This design was run with modified .lib files in place of the original ASAP7 PDK's. Gate delays, capacitances and power were changed (see the excerpt below), so these are not the results of the original ASAP7. The PDK's .lef, .gds and wire RC files are unchanged.

`src/rtl/cpu_pkg.sv`:
```
// Shared definitions for the ALU stage: opcode values, FSM state encoding and
// the default datapath width.
package cpu_pkg;

  localparam int WIDTH_DEFAULT = 8;

  typedef enum logic [2:0] {
    OP_ADD   = 3'd0,
    OP_SUB   = 3'd1,
    OP_AND   = 3'd2,
    OP_OR    = 3'd3,
    OP_XOR   = 3'd4,
    OP_MUL   = 3'd5,
    OP_DIV   = 3'd6,
    OP_PASSB = 3'd7
  } op_t;

  typedef enum logic [1:0] {
    S_IDLE  = 2'd0,
    S_EXEC  = 2'd1,
    S_WRITE = 2'd2
  } state_t;

endpackage

```
`src/rtl/alu_iter_core.sv`:
```
// Iterative datapath shared by shift-add multiply and restoring divide.
// part holds the partial product / remainder, shift the multiplier / quotient.
module alu_iter_core #(
  parameter int WIDTH = 8
) (
  input  logic             clk,
  input  logic             rst,
  input  logic             load,
  input  logic             step,
  input  logic             is_div,
  input  logic [WIDTH-1:0] a,
  input  logic [WIDTH-1:0] b,
  output logic [WIDTH-1:0] result_lo,
  output logic [WIDTH-1:0] result_hi,
  output logic             done
);

  localparam int CNT_W = $clog2(WIDTH + 1);

  logic [WIDTH-1:0] part_q, shift_q, divisor_q;
  logic [WIDTH-1:0] part_nxt, shift_nxt;
  logic [CNT_W-1:0] cnt_q;
  logic [WIDTH:0]   mul_sum, div_trial;

  assign mul_sum   = {1'b0, part_q} + (shift_q[0] ? {1'b0, divisor_q} : '0);
  assign div_trial = {part_q, shift_q[WIDTH-1]};

  // NOTE: every output of a combinational block is assigned on all paths so no latch is inferred.
  always_comb begin
    {part_nxt, shift_nxt} = {mul_sum, shift_q[WIDTH-1:1]};
    if (is_div) begin
      if (div_trial >= {1'b0, divisor_q}) begin
        part_nxt  = div_trial[WIDTH-1:0] - divisor_q;
        shift_nxt = {shift_q[WIDTH-2:0], 1'b1};
      end else begin
        part_nxt  = div_trial[WIDTH-1:0];
        shift_nxt = {shift_q[WIDTH-2:0], 1'b0};
      end
    end
  end

  // NOTE: state registers use non-blocking assignments so all flops update from pre-edge values.
  always_ff @(posedge clk) begin
    if (rst) begin
      part_q    <= '0;
      shift_q   <= '0;
      divisor_q <= '0;
      cnt_q     <= '0;
    end else if (load) begin
      part_q    <= '0;
      shift_q   <= a;
      divisor_q <= b;
      cnt_q     <= CNT_W'(WIDTH - 1);
    end else if (step) begin
      part_q  <= part_nxt;
      shift_q <= shift_nxt;
      if (cnt_q != '0) cnt_q <= cnt_q - 1'b1;
    end
  end

  // Results reflect the step in progress, so the last step's value is final.
  assign result_lo = shift_nxt;
  assign result_hi = part_nxt;
  assign done      = step && (cnt_q == '0);

endmodule

```
`src/rtl/alu_seq.sv`:
```
// Multi-cycle ALU stage feeding the accumulator write port: single-cycle
// logic/add ops, WIDTH-iteration MUL/DIV, one-cycle write strobe.
module alu_seq
  import cpu_pkg::*;
#(
  parameter int WIDTH = WIDTH_DEFAULT
) (
  input  logic             clk,
  input  logic             rst,
  input  logic             start,
  input  logic [2:0]       op,
  input  logic [WIDTH-1:0] a_in,
  input  logic [WIDTH-1:0] b_in,
  output logic             busy,
  output logic             acc_we,
  output logic [WIDTH-1:0] acc_wdata,
  output logic             flag_z,
  output logic             flag_c,
  output logic             div_zero
);

  state_t           state, state_nxt;
  op_t              op_in, op_q;
  logic             accept, single_step, wr_en, wr_c, wr_dz;
  logic             ss_c, ss_dz, core_done;
  logic [WIDTH-1:0] ss_data, wr_data, core_lo, core_hi;
  logic [WIDTH:0]   add_ext, sub_ext;

  assign op_in       = op_t'(op);
  assign accept      = (state == S_IDLE) && start;
  assign single_step = !((op_in == OP_MUL) || ((op_in == OP_DIV) && (b_in != '0)));

  assign add_ext = {1'b0, a_in} + {1'b0, b_in};
  assign sub_ext = {1'b0, a_in} - {1'b0, b_in};

  always_comb begin
    ss_data = '0;
    ss_c    = 1'b0;
    ss_dz   = 1'b0;
    case (op_in)
      OP_ADD:   {ss_c, ss_data} = add_ext;
      OP_SUB:   {ss_c, ss_data} = sub_ext;
      OP_AND:   ss_data = a_in & b_in;
      OP_OR:    ss_data = a_in | b_in;
      OP_XOR:   ss_data = a_in ^ b_in;
      OP_MUL:   ss_data = '0;
      OP_DIV: begin
        // Only reached on the single-step path, i.e. divide by zero.
        ss_data = '1;
        ss_dz   = 1'b1;
      end
      OP_PASSB: ss_data = b_in;
      default:  ss_data = '0;
    endcase
  end

  alu_iter_core #(.WIDTH(WIDTH)) u_core (
    .clk       (clk),
    .rst       (rst),
    .load      (accept && !single_step),
    .step      (state == S_EXEC),
    .is_div    (op_q == OP_DIV),
    .a         (a_in),
    .b         (b_in),
    .result_lo (core_lo),
    .result_hi (core_hi),
    .done      (core_done)
  );

  always_ff @(posedge clk) begin
    if (rst) state <= S_IDLE;
    else     state <= state_nxt;
  end

  always_comb begin
    state_nxt = state;
    case (state)
      S_IDLE:  if (start) state_nxt = single_step ? S_WRITE : S_EXEC;
      S_EXEC:  if (core_done) state_nxt = S_WRITE;
      S_WRITE: state_nxt = S_IDLE;
      default: state_nxt = S_IDLE;
    endcase
  end

  always_comb begin
    busy   = (state != S_IDLE);
    acc_we = (state == S_WRITE);
  end

  always_ff @(posedge clk) begin
    if (rst)         op_q <= OP_ADD;
    else if (accept) op_q <= op_in;
  end

  // Results are registered on the edge that enters WRITE and then held.
  assign wr_en   = (accept && single_step) || ((state == S_EXEC) && core_done);
  assign wr_data = (state == S_EXEC) ? core_lo : ss_data;
  assign wr_c    = (state == S_EXEC) ? (core_hi != '0) : ss_c;
  assign wr_dz   = (state == S_EXEC) ? 1'b0 : ss_dz;

  always_ff @(posedge clk) begin
    if (rst) begin
      acc_wdata <= '0;
      flag_z    <= 1'b0;
      flag_c    <= 1'b0;
      div_zero  <= 1'b0;
    end else if (wr_en) begin
      acc_wdata <= wr_data;
      flag_z    <= (wr_data == '0);
      flag_c    <= wr_c;
      div_zero  <= wr_dz;
    end
  end

endmodule

```
`config.mk`:
```
export PLATFORM = asap7
export DESIGN_NAME = alu_seq
export DESIGN_NICKNAME = d
export VERILOG_FILES = /design/src/rtl/cpu_pkg.sv /design/src/rtl/alu_iter_core.sv /design/src/rtl/alu_seq.sv
export SDC_FILE = /design/constraint.sdc
export NUM_CORES = 1
export LEC_CHECK = 0
export ABC_CLOCK_PERIOD_IN_PS = 360
export BUFFER_PORTS_ARGS = -buffer_cell BUFx2_ASAP7_75t_R
export CORE_AREA = 3 3 14.3 14.5
export CORNER = TC
export DETAILED_ROUTE_END_ITERATION = 7
export DIE_AREA = 0 0 17.3 17.5
export HOLD_SLACK_MARGIN = 5.0
export PLACE_DENSITY = 0.84
export RECOVER_POWER = 25
export REMOVE_ABC_BUFFERS = 1
export SLEW_MARGIN = 40
export SYNTH_ARGS = -nofsm -noshare
export SYNTH_HDL_FRONTEND = slang
export SYNTH_SLANG_ARGS = --single-unit
export TC_NLDM_LIB_FILES = /design/modified/asap7sc7p5t_AO_RVT_TT_nldm_211120.lib /design/modified/asap7sc7p5t_INVBUF_RVT_TT_nldm_220122.lib /design/modified/asap7sc7p5t_OA_RVT_TT_nldm_211120.lib /design/modified/asap7sc7p5t_SIMPLE_RVT_TT_nldm_211120.lib /design/modified/asap7sc7p5t_SEQ_RVT_TT_nldm_220123.lib
```
`constraint.sdc`:
```
# times in ps, capacitances in fF
create_clock -name clk -period 360 [get_ports clk]
set_input_delay 18 -clock clk [delete_from_list [all_inputs] [get_ports clk]]
set_output_delay 18 -clock clk [all_outputs]
set_load 0.5 [all_outputs]
```
`asap7_excerpts/config.mk`:
```
# From asap7/config.mk (excerpt)
# The design's config.mk overrides what is set with ?=.
export DONT_USE_CELLS          = *x1p*_ASAP7* *xp*_ASAP7*
export DONT_USE_CELLS          += SDF* ICG*
export IO_PLACER_H             ?= M4
export IO_PLACER_V             ?= M5
export MIN_ROUTING_LAYER       ?= M2
export MIN_CLK_ROUTING_LAYER   ?= M4
export MAX_ROUTING_LAYER       ?= M7
```
`asap7_excerpts/tech.lef`:
```
# From asap7/lef/asap7_tech_1x_201209.lef (excerpt)
LAYER M2
  TYPE ROUTING ;
  DIRECTION HORIZONTAL ;
  WIDTH 0.018 ;
  PITCH 0.045 0.036 ;
END M2
LAYER M3
  TYPE ROUTING ;
  DIRECTION VERTICAL ;
  PITCH 0.036 ;
  WIDTH 0.018 ;
END M3
LAYER M4
  TYPE ROUTING ;
  DIRECTION HORIZONTAL ;
  PITCH 0.048 ;
  WIDTH 0.024 ;
END M4
LAYER M5
  TYPE ROUTING ;
  DIRECTION VERTICAL ;
  PITCH 0.048 ;
  WIDTH 0.024 ;
END M5
LAYER M6
  TYPE ROUTING ;
  DIRECTION HORIZONTAL ;
  PITCH 0.064 ;
  WIDTH 0.032 ;
END M6
LAYER M7
  TYPE ROUTING ;
  DIRECTION VERTICAL ;
  PITCH 0.064 ;
  WIDTH 0.032 ;
  TYPE ROUTING ;
  DIRECTION VERTICAL ;
END M7
# From asap7/lef/asap7sc7p5t_28_R_1x_220121a.lef (excerpt)
SITE asap7sc7p5t
  CLASS CORE ;
  SIZE 0.054 BY 0.270 ;
END asap7sc7p5t
```
`asap7_excerpts/setRC.tcl`:
```
# From asap7/setRC.tcl (excerpt)
# kohm/um and fF/um, for estimates until the routed wires are extracted.
set_layer_rc -layer M2 -resistance 4.62311E-02 -capacitance 1.84542E-01
set_layer_rc -layer M3 -resistance 3.63251E-02 -capacitance 1.53955E-01
set_layer_rc -layer M4 -resistance 2.03083E-02 -capacitance 1.89434E-01
set_layer_rc -layer M5 -resistance 1.93005E-02 -capacitance 1.71593E-01
set_layer_rc -layer M6 -resistance 1.18619E-02 -capacitance 1.76146E-01
set_layer_rc -layer M7 -resistance 1.25311E-02 -capacitance 1.47030E-01
set_wire_rc -signal -resistance 3.23151E-02 -capacitance 1.73323E-01
set_wire_rc -clock -resistance 5.13971E-02 -capacitance 1.44549E-01
```
`asap7_excerpts/modified/cells.lib`:
```
/* modified .lib: these are not the original PDK's values */
/* An excerpt, not the whole library; the values are the modified ones that the flow read. Cells:
   for some kinds of gate, the type with the most instances after synthesis of the first run. Some
   cells of the worst setup path after synthesis of the first run are included. Some of that path's
   arcs have their delay table, with only the index points near the path's slews and loads. Of an
   arc's conditions, only those that set its delay on the path are kept. The other tables are
   samples, cut to their first index points. Units and nominal conditions, the same in each file,
   are given once. Other cells, attributes and tables are omitted. */
/* /design/modified/asap7sc7p5t_AO_RVT_TT_nldm_211120.lib (modified) */
library (asap7sc7p5t_AO_RVT_TT_nldm_211120) {
  delay_model : table_lookup;
  capacitive_load_unit (1,ff);
  leakage_power_unit : "1pW";
  time_unit : "1ps";
  voltage_unit : "1V";
  input_threshold_pct_fall : 50;
  input_threshold_pct_rise : 50;
  nom_voltage : 0.7;
  output_threshold_pct_fall : 50;
  output_threshold_pct_rise : 50;
  slew_lower_threshold_pct_fall : 10;
  slew_lower_threshold_pct_rise : 10;
  slew_upper_threshold_pct_fall : 90;
  slew_upper_threshold_pct_rise : 90;
  lu_table_template (delay_template_7x7_x1) {
    variable_1 : input_net_transition;
    variable_2 : total_output_net_capacitance;
  }
  cell (AO21x1_ASAP7_75t_R) {
    area : 0.08748;
    leakage_power () {
      value : 190.493;
    }
    pin (Y) {
      direction : output;
      function : "(A1 * A2) + (B)";
    }
    pin (A1) {
      direction : input;
      capacitance : 0.417019;
    }
    pin (A2) {
      direction : input;
      capacitance : 0.427515;
    }
    pin (B) {
      direction : input;
      capacitance : 0.428053;
    }
  }
  cell (AO32x1_ASAP7_75t_R) {
    area : 0.11664;
    pin (Y) {
      direction : output;
      function : "(A1 * A2 * A3) + (B1 * B2)";
      timing () {
        related_pin : "A2";
        timing_sense : positive_unate;
        timing_type : combinational;
        when : "(A1 * A3 * B1 * !B2)";
        cell_fall (delay_template_7x7_x1) {
          index_1 ("10, 20");
          index_2 ("0.72, 1.44");
          values ( \
            "24.8753, 27.7717", \
            "27.07, 29.9781" \
          );
        }
      }
    }
    pin (A1) {
      direction : input;
      capacitance : 0.376799;
    }
    pin (A2) {
      direction : input;
      capacitance : 0.312654;
    }
    pin (A3) {
      direction : input;
      capacitance : 0.348995;
    }
    pin (B1) {
      direction : input;
      capacitance : 0.332288;
    }
    pin (B2) {
      direction : input;
      capacitance : 0.30085;
    }
  }
}
/* /design/modified/asap7sc7p5t_INVBUF_RVT_TT_nldm_220122.lib (modified) */
library (asap7sc7p5t_INVBUF_RVT_TT_nldm_211120) {
  lu_table_template (delay_template_7x7_x1) {
    variable_1 : input_net_transition;
    variable_2 : total_output_net_capacitance;
  }
  power_lut_template (power_template_7x7_x1) {
    variable_1 : input_transition_time;
    variable_2 : total_output_net_capacitance;
  }
  cell (BUFx2_ASAP7_75t_R) {
    area : 0.0729;
    leakage_power () {
      value : 281.038;
    }
    pin (Y) {
      direction : output;
      function : "A";
      internal_power () {
        related_pin : "A";
        rise_power (power_template_7x7_x1) {
          index_1 ("5, 10");
          index_2 ("1.44, 2.88");
          values ( \
            "0.257214, 0.269514", \
            "0.251819, 0.263098" \
          );
        }
      }
    }
    pin (A) {
      direction : input;
      capacitance : 0.379338;
    }
  }
  cell (BUFx6f_ASAP7_75t_R) {
    area : 0.1458;
    pin (Y) {
      direction : output;
      function : "A";
      timing () {
        related_pin : "A";
        timing_sense : positive_unate;
        timing_type : combinational;
        cell_fall (delay_template_7x7_x1) {
          index_1 ("5, 10, 20, 40");
          index_2 ("2.88, 5.76, 11.52");
          values ( \
            "18.0756, 20.6389, 24.9251", \
            "20.1618, 22.7273, 27.0221", \
            "24.2369, 26.7659, 31.0612", \
            "31.092, 33.7466, 38.1911" \
          );
        }
      }
    }
    pin (A) {
      direction : input;
      capacitance : 0.854038;
    }
  }
  cell (INVx1_ASAP7_75t_R) {
    area : 0.04374;
    leakage_power () {
      value : 72.1339;
    }
    pin (Y) {
      direction : output;
      function : "!A";
      timing () {
        related_pin : "A";
        timing_sense : negative_unate;
        timing_type : combinational;
        cell_rise (delay_template_7x7_x1) {
          index_1 ("5, 10, 20");
          index_2 ("0.72, 1.44");
          values ( \
            "5.38758, 7.67618", \
            "6.7855, 9.0604", \
            "9.0427, 11.9095" \
          );
        }
      }
    }
    pin (A) {
      direction : input;
      capacitance : 0.619928;
    }
  }
}
/* /design/modified/asap7sc7p5t_OA_RVT_TT_nldm_211120.lib (modified) */
library (asap7sc7p5t_OA_RVT_TT_nldm_211120) {
  lu_table_template (delay_template_7x7_x1) {
    variable_1 : input_net_transition;
    variable_2 : total_output_net_capacitance;
  }
  power_lut_template (power_template_7x7_x1) {
    variable_1 : input_transition_time;
    variable_2 : total_output_net_capacitance;
  }
  cell (OA211x2_ASAP7_75t_R) {
    area : 0.11664;
    leakage_power () {
      value : 359.672;
    }
    pin (Y) {
      direction : output;
      function : "(A1 * B * C) + (A2 * B * C)";
      timing () {
        related_pin : "C";
        timing_sense : positive_unate;
        timing_type : combinational;
        when : "(A1 * A2 * B)";
        cell_fall (delay_template_7x7_x1) {
          index_1 ("10, 20");
          index_2 ("1.44, 2.88");
          values ( \
            "30.5318, 33.7539", \
            "33.2622, 36.4807" \
          );
        }
      }
      internal_power () {
        related_pin : "C";
        when : "(!A1 * A2 * B)";
        rise_power (power_template_7x7_x1) {
          index_1 ("5, 10");
          index_2 ("1.44, 2.88");
          values ( \
            "0.164206, 0.1696", \
            "0.162486, 0.168001" \
          );
        }
      }
    }
    pin (A1) {
      direction : input;
      capacitance : 0.322141;
    }
    pin (A2) {
      direction : input;
      capacitance : 0.341159;
    }
    pin (B) {
      direction : input;
      capacitance : 0.259916;
    }
    pin (C) {
      direction : input;
      capacitance : 0.26694;
    }
  }
}
/* /design/modified/asap7sc7p5t_SIMPLE_RVT_TT_nldm_211120.lib (modified) */
library (asap7sc7p5t_SIMPLE_RVT_TT_nldm_211120) {
  lu_table_template (delay_template_7x7_x1) {
    variable_1 : input_net_transition;
    variable_2 : total_output_net_capacitance;
  }
  cell (AND2x2_ASAP7_75t_R) {
    area : 0.08748;
    leakage_power () {
      value : 175.25;
    }
    pin (Y) {
      direction : output;
      function : "(A * B)";
    }
    pin (A) {
      direction : input;
      capacitance : 0.439827;
    }
    pin (B) {
      direction : input;
      capacitance : 0.478953;
    }
  }
  cell (AND5x1_ASAP7_75t_R) {
    area : 0.11664;
    pin (Y) {
      direction : output;
      function : "(A * B * C * D * E)";
      timing () {
        related_pin : "D";
        timing_sense : positive_unate;
        timing_type : combinational;
        cell_fall (delay_template_7x7_x1) {
          index_1 ("10, 20");
          index_2 ("5.76, 11.52");
          values ( \
            "37.9658, 55.6829", \
            "41.441, 59.1637" \
          );
        }
      }
    }
    pin (A) {
      direction : input;
      capacitance : 0.469063;
    }
    pin (B) {
      direction : input;
      capacitance : 0.425572;
    }
    pin (C) {
      direction : input;
      capacitance : 0.424728;
    }
    pin (D) {
      direction : input;
      capacitance : 0.426037;
    }
    pin (E) {
      direction : input;
      capacitance : 0.459572;
    }
  }
  cell (MAJx2_ASAP7_75t_R) {
    area : 0.13122;
    leakage_power () {
      value : 426.711;
    }
    pin (Y) {
      direction : output;
      function : "(A * B) + (A * C) + (B * C)";
      timing () {
        related_pin : "A";
        timing_sense : positive_unate;
        timing_type : combinational;
        cell_rise (delay_template_7x7_x1) {
          index_1 ("5, 10, 20");
          index_2 ("1.44, 2.88, 5.76");
          values ( \
            "16.3549, 19.257, 24.1846", \
            "17.4682, 20.3645, 25.2919", \
            "19.9094, 22.7945, 27.7212" \
          );
        }
      }
    }
    pin (A) {
      direction : input;
      capacitance : 0.496023;
    }
    pin (B) {
      direction : input;
      capacitance : 0.935999;
    }
    pin (C) {
      direction : input;
      capacitance : 0.795978;
    }
  }
  cell (NAND2x1_ASAP7_75t_R) {
    area : 0.08748;
    leakage_power () {
      value : 206.192;
    }
    pin (Y) {
      direction : output;
      function : "(!A) + (!B)";
      timing () {
        related_pin : "A";
        timing_sense : negative_unate;
        timing_type : combinational;
        cell_rise (delay_template_7x7_x1) {
          index_1 ("5, 10, 20");
          index_2 ("0.72, 1.44, 2.88");
          values ( \
            "11.2073, 14.4086, 20.6526", \
            "13.0599, 16.3663, 22.5895", \
            "17.0108, 20.2549, 26.5551" \
          );
        }
      }
    }
    pin (A) {
      direction : input;
      capacitance : 0.673324;
    }
    pin (B) {
      direction : input;
      capacitance : 0.673425;
    }
  }
  cell (NOR2x1_ASAP7_75t_R) {
    area : 0.08748;
    leakage_power () {
      value : 173.973;
    }
    pin (Y) {
      direction : output;
      function : "(!A * !B)";
      timing () {
        related_pin : "A";
        timing_sense : negative_unate;
        timing_type : combinational;
        cell_rise (delay_template_7x7_x1) {
          index_1 ("5, 10");
          index_2 ("0.72, 1.44, 2.88");
          values ( \
            "12.06, 15.7057, 22.8878", \
            "14.0138, 17.6883, 24.9077" \
          );
        }
      }
    }
    pin (A) {
      direction : input;
      capacitance : 0.660898;
    }
    pin (B) {
      direction : input;
      capacitance : 0.671339;
    }
  }
  cell (OR3x1_ASAP7_75t_R) {
    area : 0.08748;
    leakage_power () {
      value : 104.714;
    }
    pin (Y) {
      direction : output;
      function : "(A) + (B) + (C)";
    }
    pin (A) {
      direction : input;
      capacitance : 0.544188;
    }
    pin (B) {
      direction : input;
      capacitance : 0.508817;
    }
    pin (C) {
      direction : input;
      capacitance : 0.50908;
    }
  }
  cell (OR4x1_ASAP7_75t_R) {
    area : 0.10206;
    pin (Y) {
      direction : output;
      function : "(A) + (B) + (C) + (D)";
      timing () {
        related_pin : "D";
        timing_sense : positive_unate;
        timing_type : combinational;
        cell_fall (delay_template_7x7_x1) {
          index_1 ("10, 20");
          index_2 ("0.72, 1.44, 2.88");
          values ( \
            "47.4826, 52.5959, 60.9093", \
            "49.8317, 54.9714, 63.2839" \
          );
        }
      }
    }
    pin (A) {
      direction : input;
      capacitance : 0.548481;
    }
    pin (B) {
      direction : input;
      capacitance : 0.507707;
    }
    pin (C) {
      direction : input;
      capacitance : 0.503955;
    }
    pin (D) {
      direction : input;
      capacitance : 0.521853;
    }
  }
  cell (XNOR2x2_ASAP7_75t_R) {
    area : 0.16038;
    leakage_power () {
      value : 331.152;
    }
    pin (Y) {
      direction : output;
      function : "(A * B) + (!A * !B)";
      timing () {
        related_pin : "A";
        timing_sense : positive_unate;
        timing_type : combinational;
        when : "B";
        cell_rise (delay_template_7x7_x1) {
          index_1 ("5, 10, 20");
          index_2 ("1.44, 2.88");
          values ( \
            "26.8129, 31.338", \
            "28.2266, 32.7511", \
            "30.9793, 35.4888" \
          );
        }
      }
    }
    pin (A) {
      direction : input;
      capacitance : 0.748944;
    }
    pin (B) {
      direction : input;
      capacitance : 0.724068;
    }
  }
}
/* /design/modified/asap7sc7p5t_SEQ_RVT_TT_nldm_220123.lib (modified) */
library (asap7sc7p5t_SEQ_RVT_TT_nldm_220123) {
  lu_table_template (delay_template_7x7) {
    variable_1 : input_net_transition;
    variable_2 : total_output_net_capacitance;
  }
  power_lut_template (passive_power_template_7x1) {
    variable_1 : input_transition_time;
  }
  cell (DFFHQNx1_ASAP7_75t_R) {
    area : 0.2916;
    leakage_power () {
      value : 275.684;
    }
    pin (QN) {
      direction : output;
      function : "IQN";
      timing () {
        related_pin : "CLK";
        timing_sense : non_unate;
        timing_type : rising_edge;
        cell_fall (delay_template_7x7) {
          index_1 ("5, 10, 20");
          index_2 ("0.72, 1.44");
          values ( \
            "39.9489, 44.5536", \
            "41.4791, 46.0825", \
            "44.3579, 48.9627" \
          );
        }
      }
    }
    pin (CLK) {
      direction : input;
      capacitance : 0.365547;
      internal_power () {
        when : "(!D * !QN)";
        fall_power (passive_power_template_7x1) {
          index_1 ("5, 10");
          values ( \
            "0.533668, 0.530477" \
          );
        }
      }
    }
    pin (D) {
      direction : input;
      capacitance : 0.430293;
    }
    ff (IQN,IQNN) {
      clocked_on : "CLK";
      next_state : "!D";
    }
  }
}
```
The following results are with the modified .lib, not the original.
# Cells and area after synthesis of the first run, for the excerpt's cell types
# synth_cell_usage
lib_cell	count	area_um2
INVx1	76	3.324
BUFx2	66	4.811
AO21x1	49	4.287
OA211x2	46	5.365
DFFHQNx1	44	12.830
AND2x2	28	2.449
NAND2x1	27	2.362
OR3x1	26	2.274
XNOR2x2	22	3.528
NOR2x1	20	1.750
MAJx2	15	1.968
OR4x1	10	1.021
BUFx6f	8	1.166
AO32x1	4	0.467
AND5x1	1	0.117
other types (33)	158	20.835
all cells	600	68.555

# Worst setup path after synthesis of the first run, arc by arc
# Ideal clock, no wire load.
# synth_path_start
path_type	register to register
launch_clk_at_ps	0.0
# synth_arcs
lib_cell	arc	edges	input_slew_ps	fanout	load_fF	cell_delay_ps
DFFHQNx1	CLK to QN	rise to fall	0.0	1	0.85	39.3
BUFx6f	A to Y	fall to fall	17.5	8	3.90	24.1
OR5x1	E to Y	fall to fall	10.5	1	0.41	56.3
AND5x1	D to Y	fall to fall	17.6	4	2.60	30.9
AO21x1	A1 to Y	fall to fall	20.4	3	1.20	22.6
OA211x2	C to Y	fall to fall	11.2	2	1.19	30.3
OR2x2	A to Y	fall to fall	11.6	2	0.88	29.9
OA21x2	A1 to Y	fall to fall	11.8	1	0.37	18.2
OA21x2	B to Y	fall to fall	6.2	2	0.85	12.7
OR4x1	C to Y	fall to fall	7.4	1	0.52	44.6
OR4x1	D to Y	fall to fall	15.9	1	0.31	45.9
AO32x1	A2 to Y	fall to fall	14.0	1	0.85	26.3
BUFx6f	A to Y	fall to fall	10.9	1	0.43	18.3
# synth_path_end
arrival_ps	399.4
required_time_ps	355.6
slack_ps	-43.8

The following results are with the modified .lib, not the original.
==> results of run 1 <==
==> flip-flops by register name, indices dropped and copies added, names as in the netlist <==
| signal | cells |
|---|---|
| div_zero | 1 |
| u_core.shift_q | 8 |
| u_core.divisor_q | 8 |
| u_core.part_q | 8 |
| state | 2 |
| flag_c | 1 |
| op_q | 3 |
| acc_wdata | 8 |
| flag_z | 1 |
| u_core.cnt_q | 4 |
==> area by class of cell <==
type | count | area, um^2
fill | 578 | 48.0
sequential | 44 | 12.8
tap | 82 | 2.39
inverter | 76 | 3.32
clock inverter | 2 | 0.160
clock buffer | 6 | 0.831
multi-input combinational | 393 | 45.1
timing repair buffer | 105 | 11.7
==> cells by family after synthesis <==
family,share of synthesized area [%]
xor+xnor,8.02
fa+ha+maj,4.66
compound gates,32.9
flops,18.7
buf+inv,15.8
simple gates,19.8
==> metrics by stage <==
stage,instances,setup TNS [ps],worst slack (ps),area (um^2)
global route,708,-40.1,-38.1,76.3
floorplan,513,-157,-81.0,61.0
detailed placement,681,-56.1,-35.4,73.5
global placement,681,-51.8,-33.1,73.5
finish,708,-31.2,-31.2,76.3
CTS,706,-28.5,-28.5,76.2
==> worst max-delay path by stage <==
stage | startpoint | to
6_report | u_core.part_q[1] | flag_c
5_1_grt | u_core.shift_q[0] | flag_c
4_1_cts | u_core.shift_q[0] | flag_c
3_5_place_dp | u_core.shift_q[0] | flag_c
3_3_place_gp | u_core.shift_q[0] | flag_c
2_1_floorplan | state[1] | flag_z
==> critical path, cell delays in order (launching register included) <==
cell and delay [ps]:
DFFHQNx1 64, OR5x1 62, AND5x2 34, AO21x1 22, OA211x2 30, OR2x2 30
OR3x1 39, AO21x1 21, AO31x2 17, OR4x1 45, AO32x1 25
==> power breakdown <==
group          internal [mW]  leakage [nW]  switching, mW
clock network         0.0678          2.54         0.0441
logic                  0.133           120         0.0767
registers              0.146          11.8        0.00692
total                  0.346           135          0.128
==> cell usage after synthesis, drive strengths merged <==
cell type / instances
NOR3: 1
BUF: 87
AO21: 50
OA31: 5
AO222: 2
AO22: 10
OR2: 11
FA: 6
AO221: 10
AOI211: 3
MAJ: 15
DFFHQN: 44
AND4: 3
OR4: 11
AND5: 1
NOR2: 20
AO32: 4
NAND3: 4
XNOR2: 25
AOI22: 2
OA21: 29
NAND2: 27
OAI21: 9
AO31: 3
OA211: 46
INV: 76
AND2: 28
AOI221: 3
AOI21: 10
OA22: 1
AND3: 11
OR5: 3
XOR2: 9
OA221: 1
OA222: 1
OAI22: 2
OR3: 27
==> metal layers <==
| metal | global-route usage [%] | vias up | part of all wire [%] |
|---|---|---|---|
| M7 | 0 | - | 0 |
| M6 | 0 | 0 | 0 |
| M5 | 1.14 | 0 | 2.1 |
| M4 | 1.75 | 33 | 13 |
| M3 | 13.1 | 391 | 52 |
| M2 | 12.5 | 2972 | 33 |
| M1 | - | 2075 | - |
==> repair_timing <==
action / 4_1_cts / 5_1_grt
pin swaps: 9 / 10
endpoints found under the hold margin: 19 / 1
setup buffers: 4 / 1
gates resized for setup: 3 / 0
setup endpoints to repair: 3 / 3
hold buffers: 13 / 1
==> flow_summary.json, run 1 <==
{
  "grt_usage_pct": 5.96,
  "synth_area_um2": 68.6,
  "place_congestion": 0.597,
  "tightest_slew_ps": 95.0,
  "hold_class": "in2reg",
  "firstDrtPassIters": 4,
  "arrival_ps": 453,
  "drt-total-wl_um": 1560,
  "grt_overflow": 0,
  "final_common_cell": "INVx1",
  "status": "finished with violations",
  "hold_start": "b_in[2]",
  "antenna_cells": 0,
  "dpl.hpwl_um": 1230,
  "dieWidth_um": 17.3,
  "grt_max_degree": 29,
  "grt_pass1_wl_um": 2420,
  "vias": 5471,
  "clock_sinks": 44,
  "initial_core_util_pct": 55.1,
  "drive_above_1_share_pct": 46.8,
  "whs_path_depth": 3,
  "synth_top_area_share_pct": 18.7,
  "ir_worst_vdd_uv": 4420,
  "avgRoutedWirePerCell_um": 2.20,
  "layout_setup_ws_ps": -31.2,
  "ant_nets": 0,
  "final_cell_mix": "76 x INVx1, 55 x BUFx6f, 50 x BUFx2",
  "layout_min_cycle_time_ps": 391,
  "nets": 653,
  "syn_area_per_cell_um2": 0.114,
  "slew_headroom_pct": 70.3,
  "finalMaxSlewViolations": 0,
  "cts-root-buf": "BUFx4",
  "yosysUniqueCellTypes": 48,
  "drc": 0,
  "drt_iter0_markers": 180,
  "cts_tree": "done",
  "setup_viol": 1,
  "cp_max_fo": 6,
  "r2r-end": "flag_c",
  "die-area_um2": 303,
  "power_density_nw_per_um2": 6210,
  "rsz0062_at_grt": "true",
  "worstSetupPathType": "reg2reg",
  "synthCells": 600,
  "final_core_util_pct": 61.4,
  "yosys_register_bits": 44,
  "violations": "setup timing",
  "htreeDepth": 2,
  "viasPerCell": 7.73,
  "rr_worst_depth": 10,
  "port_buffers": 34,
  "clock_latency_ps": 64,
  "r2r-start": "u_core.part_q[1]",
  "dr_wl_m4_um": 205,
  "crit_path_end_kind": "register",
  "synthToLayoutAreaGrowth_pct": 11.3,
  "holdPathEnd": "u_core.divisor_q[2]",
  "io_pins": 35,
  "clk_pin_slew_worst_paths_ps": 27,
  "num_rows": 41,
  "whs_ps": 6.30,
  "worstSetupStartpointType": "register",
  "dieHeight_um": 17.5,
  "cts_buffer_depth": 2,
  "wl_m3_um": 815,
  "seq_area_frac_synth_pct": 18.7,
  "m2Wirelength_um": 507,
  "finalPower_mw": 0.474,
  "grt_pass1_vias": 4825,
  "hold_violations": 0,
  "yosys-top-cells-area": "DFFHQNx1 19%, OA211x2 7.8%, BUFx2 7.0%, AO21x1 6.3%, XNOR2x2 5.1%",
  "yosys.area.top_type": "DFFHQNx1",
  "core_um2": 124,
  "cts_buffers": 5,
  "reg2reg_slack_ps": -31,
  "yosys_warnings": 1,
  "drv_cap": 0,
  "worstPathRequired_ps": 422,
  "p_leak_nw": 135,
  "period_share_pct": 109,
  "max_freq_ghz": 2.56,
  "clock-skew-final_ps": 3.70
}
Power figures use the tool's default switching activity.
==> inputs of run 2 (changes only) <==
--- a/config.mk
+++ b/config.mk
@@ -7,10 +7,11 @@
 export LEC_CHECK = 0
 export ABC_CLOCK_PERIOD_IN_PS = 360
 export BUFFER_PORTS_ARGS = -buffer_cell BUFx2_ASAP7_75t_R
-export CORE_AREA = 3 3 14.3 14.5
+export CORE_AREA = 3 3 14.8 15
 export CORNER = TC
+export CTS_CLUSTER_SIZE = 20
 export DETAILED_ROUTE_END_ITERATION = 7
-export DIE_AREA = 0 0 17.3 17.5
+export DIE_AREA = 0 0 17.8 18
 export HOLD_SLACK_MARGIN = 5.0
 export PLACE_DENSITY = 0.84
 export RECOVER_POWER = 25
@@ -18,5 +19,7 @@
 export SLEW_MARGIN = 40
 export SYNTH_ARGS = -nofsm -noshare
 export SYNTH_HDL_FRONTEND = slang
+export SYNTH_HIERARCHICAL = 1
+export SYNTH_MINIMUM_KEEP_SIZE = 0
 export SYNTH_SLANG_ARGS = --single-unit
 export TC_NLDM_LIB_FILES = /design/modified/asap7sc7p5t_AO_RVT_TT_nldm_211120.lib /design/modified/asap7sc7p5t_INVBUF_RVT_TT_nldm_220122.lib /design/modified/asap7sc7p5t_OA_RVT_TT_nldm_211120.lib /design/modified/asap7sc7p5t_SIMPLE_RVT_TT_nldm_211120.lib /design/modified/asap7sc7p5t_SEQ_RVT_TT_nldm_220123.lib
The following results are with the modified .lib, not the original.
==> flow_summary.json, run 2 <==
{
  "violations": "setup timing",
  "dieWidth_um": 17.8,
  "drc": 0,
  "p_int_mw": 0.367,
  "yosys_register_bits": 44,
  "clkPwrFrac_pct": 21.9,
  "crit_top_cell": "OR5x1",
  "whs_ps": 7.31,
  "ir_worst_vdd_uv": 3290,
  "p_seq_share_pct": 30.3,
  "tightest_slew_ps": 110,
  "slowest_stage": "DFFHQNx1",
  "yosysMostFrequentCell": "BUFx2",
  "critPathTopFamily": "simple AND/OR/NAND/NOR gates",
  "grt_overflow": 0,
  "clk_pin_slew_worst_paths_ps": 28,
  "synthCells": 663,
  "syn_area_per_cell_um2": 0.113,
  "vias": 6367,
  "yosys-top-cells-count": "66 x BUFx2, 65 x INVx1, 51 x AO21x1, 48 x AND2x2, 44 x DFFHQNx1",
  "yosys_warnings": 33,
  "slew_headroom_pct": 65.5,
  "multi_input_area_um2": 52.5,
  "fillers": 651,
  "crit_path_end_kind": "register",
  "drt-total-wl_um": 1830,
  "p_leak_nw": 150,
  "power_density_nw_per_um2": 6100,
  "combinationalPowerShare_pct": 47.8,
  "arrival_ps": 480,
  "post_layout_nonfiller_instances": 786,
  "synthToLayoutAreaGrowth_pct": 12.0,
  "synthArstFlopShare_pct": 0,
  "finalMaxSlewViolations": 0,
  "rsz0062_at_grt": "true",
  "status": "finished with violations",
  "dpl.hpwl_um": 1400,
  "worstSetupStartpointType": "register",
  "synth-main-ff-cell": "DFFHQNx1",
  "drv_cap": 0,
  "ant_nets": 0,
  "clock_sinks": 44,
  "cts_buffers": 5,
  "max_freq_ghz": 2.41,
  "dp_cells": 749,
  "place_congestion": 0.579,
  "grt_pass1_vias": 5593,
  "drive_above_1_share_pct": 45.4,
  "htreeDepth": 2,
  "cp.buffers_inverters": 1,
  "cts_tree": "done",
  "yosys-top-cells-area": "DFFHQNx1 17%, BUFx2 6.4%, AO21x1 5.9%, OA211x2 5.8%, AND2x2 5.6%",
  "clock_latency_ps": 65,
  "grt_pass1_wl_um": 2780,
  "slowest_delay_ps": 57,
  "io_pins": 35,
  "seq_area_frac_synth_pct": 17.1,
  "clock-skew-final_ps": 4.94,
  "die-area_um2": 320,
  "layout_setup_ws_ps": -55.0,
  "timing.critical_path.cells": "OR3x1 > INVx1 > FAx1 > OAI22x1 > AO22x1 > AND5x1 > NOR2x1 > XNOR2x2 > OAI21x1 > OR5x1 > OR5x1 > AND3x1 > AO32x1",
  "core_um2": 137,
  "worstSetupPathType": "reg2reg",
  "setup_viol": 1,
  "final_cell_mix": "64 x INVx1, 56 x BUFx6f, 55 x BUFx2",
  "yosys.area.top_type": "DFFHQNx1",
  "port_buffers": 34,
  "final_core_util_pct": 61.5,
  "avgRoutedWirePerCell_um": 2.33,
  "nets": 726,
  "layout_min_cycle_time_ps": 415,
  "grt_max_degree": 30,
  "seqCellArea_um2": 12.9,
  "drt_iter0_markers": 257,
  "yosysUniqueCellTypes": 47,
  "synth_top_area_share_pct": 17.1,
  "cts-root-buf": "BUFx4",
  "hold_class": "in2reg",
  "num_rows": 43,
  "cts_buffer_depth": 2,
  "dieHeight_um": 18,
  "worstPathRequired_ps": 425,
  "viasPerCell": 8.10,
  "final_common_cell": "INVx1",
  "initial_core_util_pct": 54.9,
  "cp_max_fo": 3,
  "firstDrtPassIters": 4,
  "hold_violations": 0,
  "antenna_cells": 0,
  "power_switching_mw": 0.145,
  "p_sw_share_pct": 28.3,
  "synth_area_um2": 75.0,
  "period_share_pct": 115,
  "grt_usage_pct": 6.52
}
run 2: cell count changes after synthesis, moves of 7 or more:
cell and delta:
AND2x2 +20, NAND2x1 +13, AND3x1 +12, INVx1 -11, NOR2x1 +11, OA211x2 -9
AO221x1 +7, OR2x2 +7
run 2: layout make-up:
cell class / instances / share of cell area, %
Sequential cell: 44 / 15.3
Inverter: 67 / 3.54
Clock inverter: 2 / 0.191
Clock buffer: 6 / 0.989
Timing Repair Buffer: 111 / 14.5
Tap cell: 86 / 2.98
Multi-Input combinational cell: 470 / 62.5
run 2: logic make-up (layout without fill, tap and decap cells):
group | Yosys count | after routing | share of synthesized area, %
DFF | 44 | 44 | 17.1
buffers and inverters | 149 | 186 | 13.0
adders and majority gates | 15 | 15 | 3.11
and+or+nand+nor | 208 | 208 | 25.5
xor gates and xnor gates | 30 | 30 | 6.45
AOI/OAI and AO/OA | 217 | 217 | 34.8
run 2: final timing paths:
| check | startpoint | end | slack, ps | cells after the start |
|---|---|---|---|---|
| max reg2reg | u_core/shift_q[0] | flag_c | -55 | 13 |
| min reg2reg | flag_c | flag_c | 58 | 2 |
| min | rst | acc_wdata[4] | 7 | 3 |
| max | u_core/shift_q[0] | flag_c | -55 | 13 |
run 2: what timing repair did:
| action | CTS | global route |
|---|---|---|
| hold buffers | 20 | 0 |
| cloned | 1 | 0 |
| hold endpoints to repair | 23 | 0 |
| resized for setup | 0 | 6 |
| pin swaps | 10 | 13 |
| endpoints found under the setup margin | 1 | 2 |
| setup buffers | 3 | 5 |
run 2: metal layers:
metal,track usage (%),vias to the layer above,wire (um)
M7,0,-,0
M6,0,2,0
M5,1.65,4,54
M4,1.57,61,228
M3,13.9,492,939
M2,14.1,3445,610
M1,-,2363,-
run 2: power groups by stage:
stage	sequential [mW]	clock, mW	combinational, mW
2_1_floorplan	0.163	0	0.152
3_3_place_gp	0.160	0	0.222
4_1_cts	0.155	0.112	0.232
3_5_place_dp	0.161	0	0.226
6_report	0.155	0.112	0.245
5_1_grt	0.156	0.116	0.253
run 2: metrics by stage:
| stage | setup WS (ps) | power [mW] | instance area [um^2] | TNS, ps |
|---|---|---|---|---|
| after floorplan | -103 | 0.315 | 68.2 | -123 |
| after global placement | -62.3 | 0.382 | 80.2 | -62.3 |
| after CTS | -59.0 | 0.499 | 83.1 | -59.0 |
| after detailed placement | -68.8 | 0.386 | 80.2 | -68.8 |
| final | -55.0 | 0.512 | 84.0 | -55.0 |
| after global routing | -61.4 | 0.525 | 84.0 | -63.9 |
run 2: worst register-to-register path, delay by kind of cell (launching register included):
kind	cells	stage delay (ps)
AOI/OAI and AO/OA	4	67
xor gates and xnor gates	1	37
adders and majority gates	1	22
buffers and inverters	1	13
DFF	1	57
and+or+nand+nor	6	221
==> inputs of run 3 (changes only) <==
--- a/config.mk
+++ b/config.mk
@@ -5,15 +5,15 @@
 export SDC_FILE = /design/constraint.sdc
 export NUM_CORES = 1
 export LEC_CHECK = 0
-export ABC_CLOCK_PERIOD_IN_PS = 360
-export BUFFER_PORTS_ARGS = -buffer_cell BUFx2_ASAP7_75t_R
+export ABC_CLOCK_PERIOD_IN_PS = 340
 export CORE_AREA = 3 3 14.8 15
 export CORNER = TC
 export CTS_CLUSTER_SIZE = 20
 export DETAILED_ROUTE_END_ITERATION = 7
 export DIE_AREA = 0 0 17.8 18
+export DONT_BUFFER_PORTS = 1
 export HOLD_SLACK_MARGIN = 5.0
-export PLACE_DENSITY = 0.84
+export PLACE_DENSITY = 0.82
 export RECOVER_POWER = 25
 export REMOVE_ABC_BUFFERS = 1
 export SLEW_MARGIN = 40
==> constraint.sdc (replaced) <==
# times in ps, capacitances in fF
create_clock -name clk -period 340 [get_ports clk]
set_input_delay 17 -clock clk [delete_from_list [all_inputs] [get_ports clk]]
set_output_delay 17 -clock clk [all_outputs]
set_load 10 [all_outputs]
The following results are with the modified .lib, not the original.
==> flow_summary.json, run 3 (same netlist as run 2, synthesis figures left out) <==
{
  "hold_class": "in2reg",
  "port_buffers": 0,
  "cts_tree": "done",
  "violations": "setup timing",
  "cts_buffer_depth": 2,
  "status": "finished with violations",
  "setup.worst_path.start": "u_core/divisor_q[5]",
  "cts_buffers": 5,
  "slew_headroom_pct": 66.4,
  "hold_start": "b_in[6]",
  "num_rows": 43,
  "clk_pin_slew_worst_paths_ps": 29,
  "max_freq_ghz": 2.44,
  "synthToLayoutAreaGrowth_pct": 13.7,
  "placed_cell_area_um2": 76.7,
  "drv_cap": 0,
  "antenna_cells": 0,
  "hold_violations": 0,
  "fin_area_um2": 85.3,
  "vias": 6415,
  "core_um2": 137,
  "timing.critical_path.cells": "XNOR2x2 > OA211x2 > OAI21x1 > OR3x1 > NAND2x2 > OR3x1 > AND2x2 > OR5x1 > OR5x1 > AND3x1 > AO32x1",
  "cts-root-buf": "BUFx4",
  "cp.buffers_inverters": 0,
  "firstDrtPassIters": 4,
  "grt_overflow": 0,
  "dpl.hpwl_um": 1360,
  "dieWidth_um": 17.8,
  "tns_ps": -80.1,
  "seqCellArea_um2": 12.9,
  "multi_input_area_um2": 52.8,
  "crit_path_end_kind": "register",
  "layout_setup_ws_ps": -69.5,
  "drt_iter0_markers": 209,
  "setup_viol": 2,
  "p_leak_nw": 155,
  "place_congestion": 0.588,
  "slowest_stage": "DFFHQNx1",
  "clock_sinks": 44,
  "final_cell_mix": "74 x BUFx2, 64 x INVx1, 51 x AO21x1, 51 x BUFx6f, 47 x AND2x2",
  "dp_cells": 708,
  "post_layout_nonfiller_instances": 801,
  "final_common_cell": "BUFx2",
  "io_pins": 35,
  "cp_max_fo": 5,
  "drive_above_1_share_pct": 47.4,
  "worstSetupPathType": "reg2reg",
  "power_density_nw_per_um2": 6500,
  "worstSetupStartpointType": "register",
  "ant_nets": 0,
  "grt_pass1_vias": 5686,
  "htreeDepth": 2,
  "ir_worst_vdd_uv": 5700,
  "grt_usage_pct": 6.73,
  "nets": 741,
  "tightest_slew_ps": 108,
  "die-area_um2": 320,
  "layout_min_cycle_time_ps": 410,
  "grt_max_degree": 30,
  "period_share_pct": 120,
  "drc": 0,
  "final_core_util_pct": 62.4,
  "arrival_ps": 473,
  "initial_core_util_pct": 54.9,
  "slowest_delay_ps": 54,
  "fillers": 620,
  "rsz0062_at_grt": "true",
  "clock-skew-final_ps": 4.65,
  "grt_pass1_wl_um": 2880,
  "clock_latency_ps": 65,
  "viasPerCell": 8.01,
  "drt-total-wl_um": 1900,
  "finalMaxSlewViolations": 0,
  "critPathTopFamily": "simple AND/OR/NAND/NOR gates",
  "dieHeight_um": 18,
  "worstPathRequired_ps": 403,
  "r2r-start": "u_core/divisor_q[5]",
  "avgRoutedWirePerCell_um": 2.37
}
==> run 3: cell types whose count changed in the layout (fill, tap and decap cells not counted), moves of 2 or more <==
cell	previous run	this run
DFFHQNx2	3	5
NOR2x2	0	2
BUFx6f	56	51
BUFx2	55	74
DFFHQNx1	41	39
NOR2x1	31	29
==> run 3: power by group <==
group,internal [mW],switching [mW],leakage (nW)
logic,0.164,0.106,141
registers,0.156,0.00826,12.0
clock network,0.0718,0.0480,2.54
==> run 3: final timing paths <==
| kind | endpoint | slack, ps | cells after the start |
|---|---|---|---|
| worst max-delay path | flag_c | -70 | 11 |
| worst min-delay path | flag_z | 8 | 4 |
| worst max register to register | flag_c | -70 | 11 |
| worst min register to register | u_core/part_q[2] | 64 | 1 |
==> run 3: layout make-up <==
class,count,area share (%)
sequential,44,15.1
multi-input combinational,470,61.9
clock buffer,6,0.974
tap,86,2.94
clock inverter,2,0.188
inverter,67,3.49
timing repair buffer,126,15.4
==> run 3: routing by layer <==
| metal | routed length [um] | GRT usage [%] |
|---|---|---|
| M2 | 618 | 14.9 |
| M3 | 941 | 14.0 |
| M4 | 281 | 1.71 |
| M5 | 60 | 1.76 |
| M6 | 0 | 0 |
| M7 | 0 | 0 |
==> run 3: tightest hold or removal path, delay by kind of cell <==
kind | cells | cell delay, ps
AOI/OAI and AO/OA | 3 | 53
and+or+nand+nor | 1 | 17
==> run 3: repair_timing <==
item | CTS | global route
resized for setup | 7 | 6
setup endpoints to repair | 2 | 9
gates cloned | 1 | 0
endpoints found under the hold margin | 44 | 2
hold buffers | 71 | 2
setup buffers | 7 | 4
pin swaps | 17 | 18
==> run 3: stage by stage <==
stage	hold WS, ps	power, mW	setup WS [ps]
2_1_floorplan	11.8	0.347	-123
3_3_place_gp	13.9	0.394	-79.6
3_5_place_dp	14.1	0.397	-85.5
4_1_cts	5.23	0.542	-70.2
5_1_grt	6.81	0.567	-77.0
6_report	7.80	0.554	-69.5
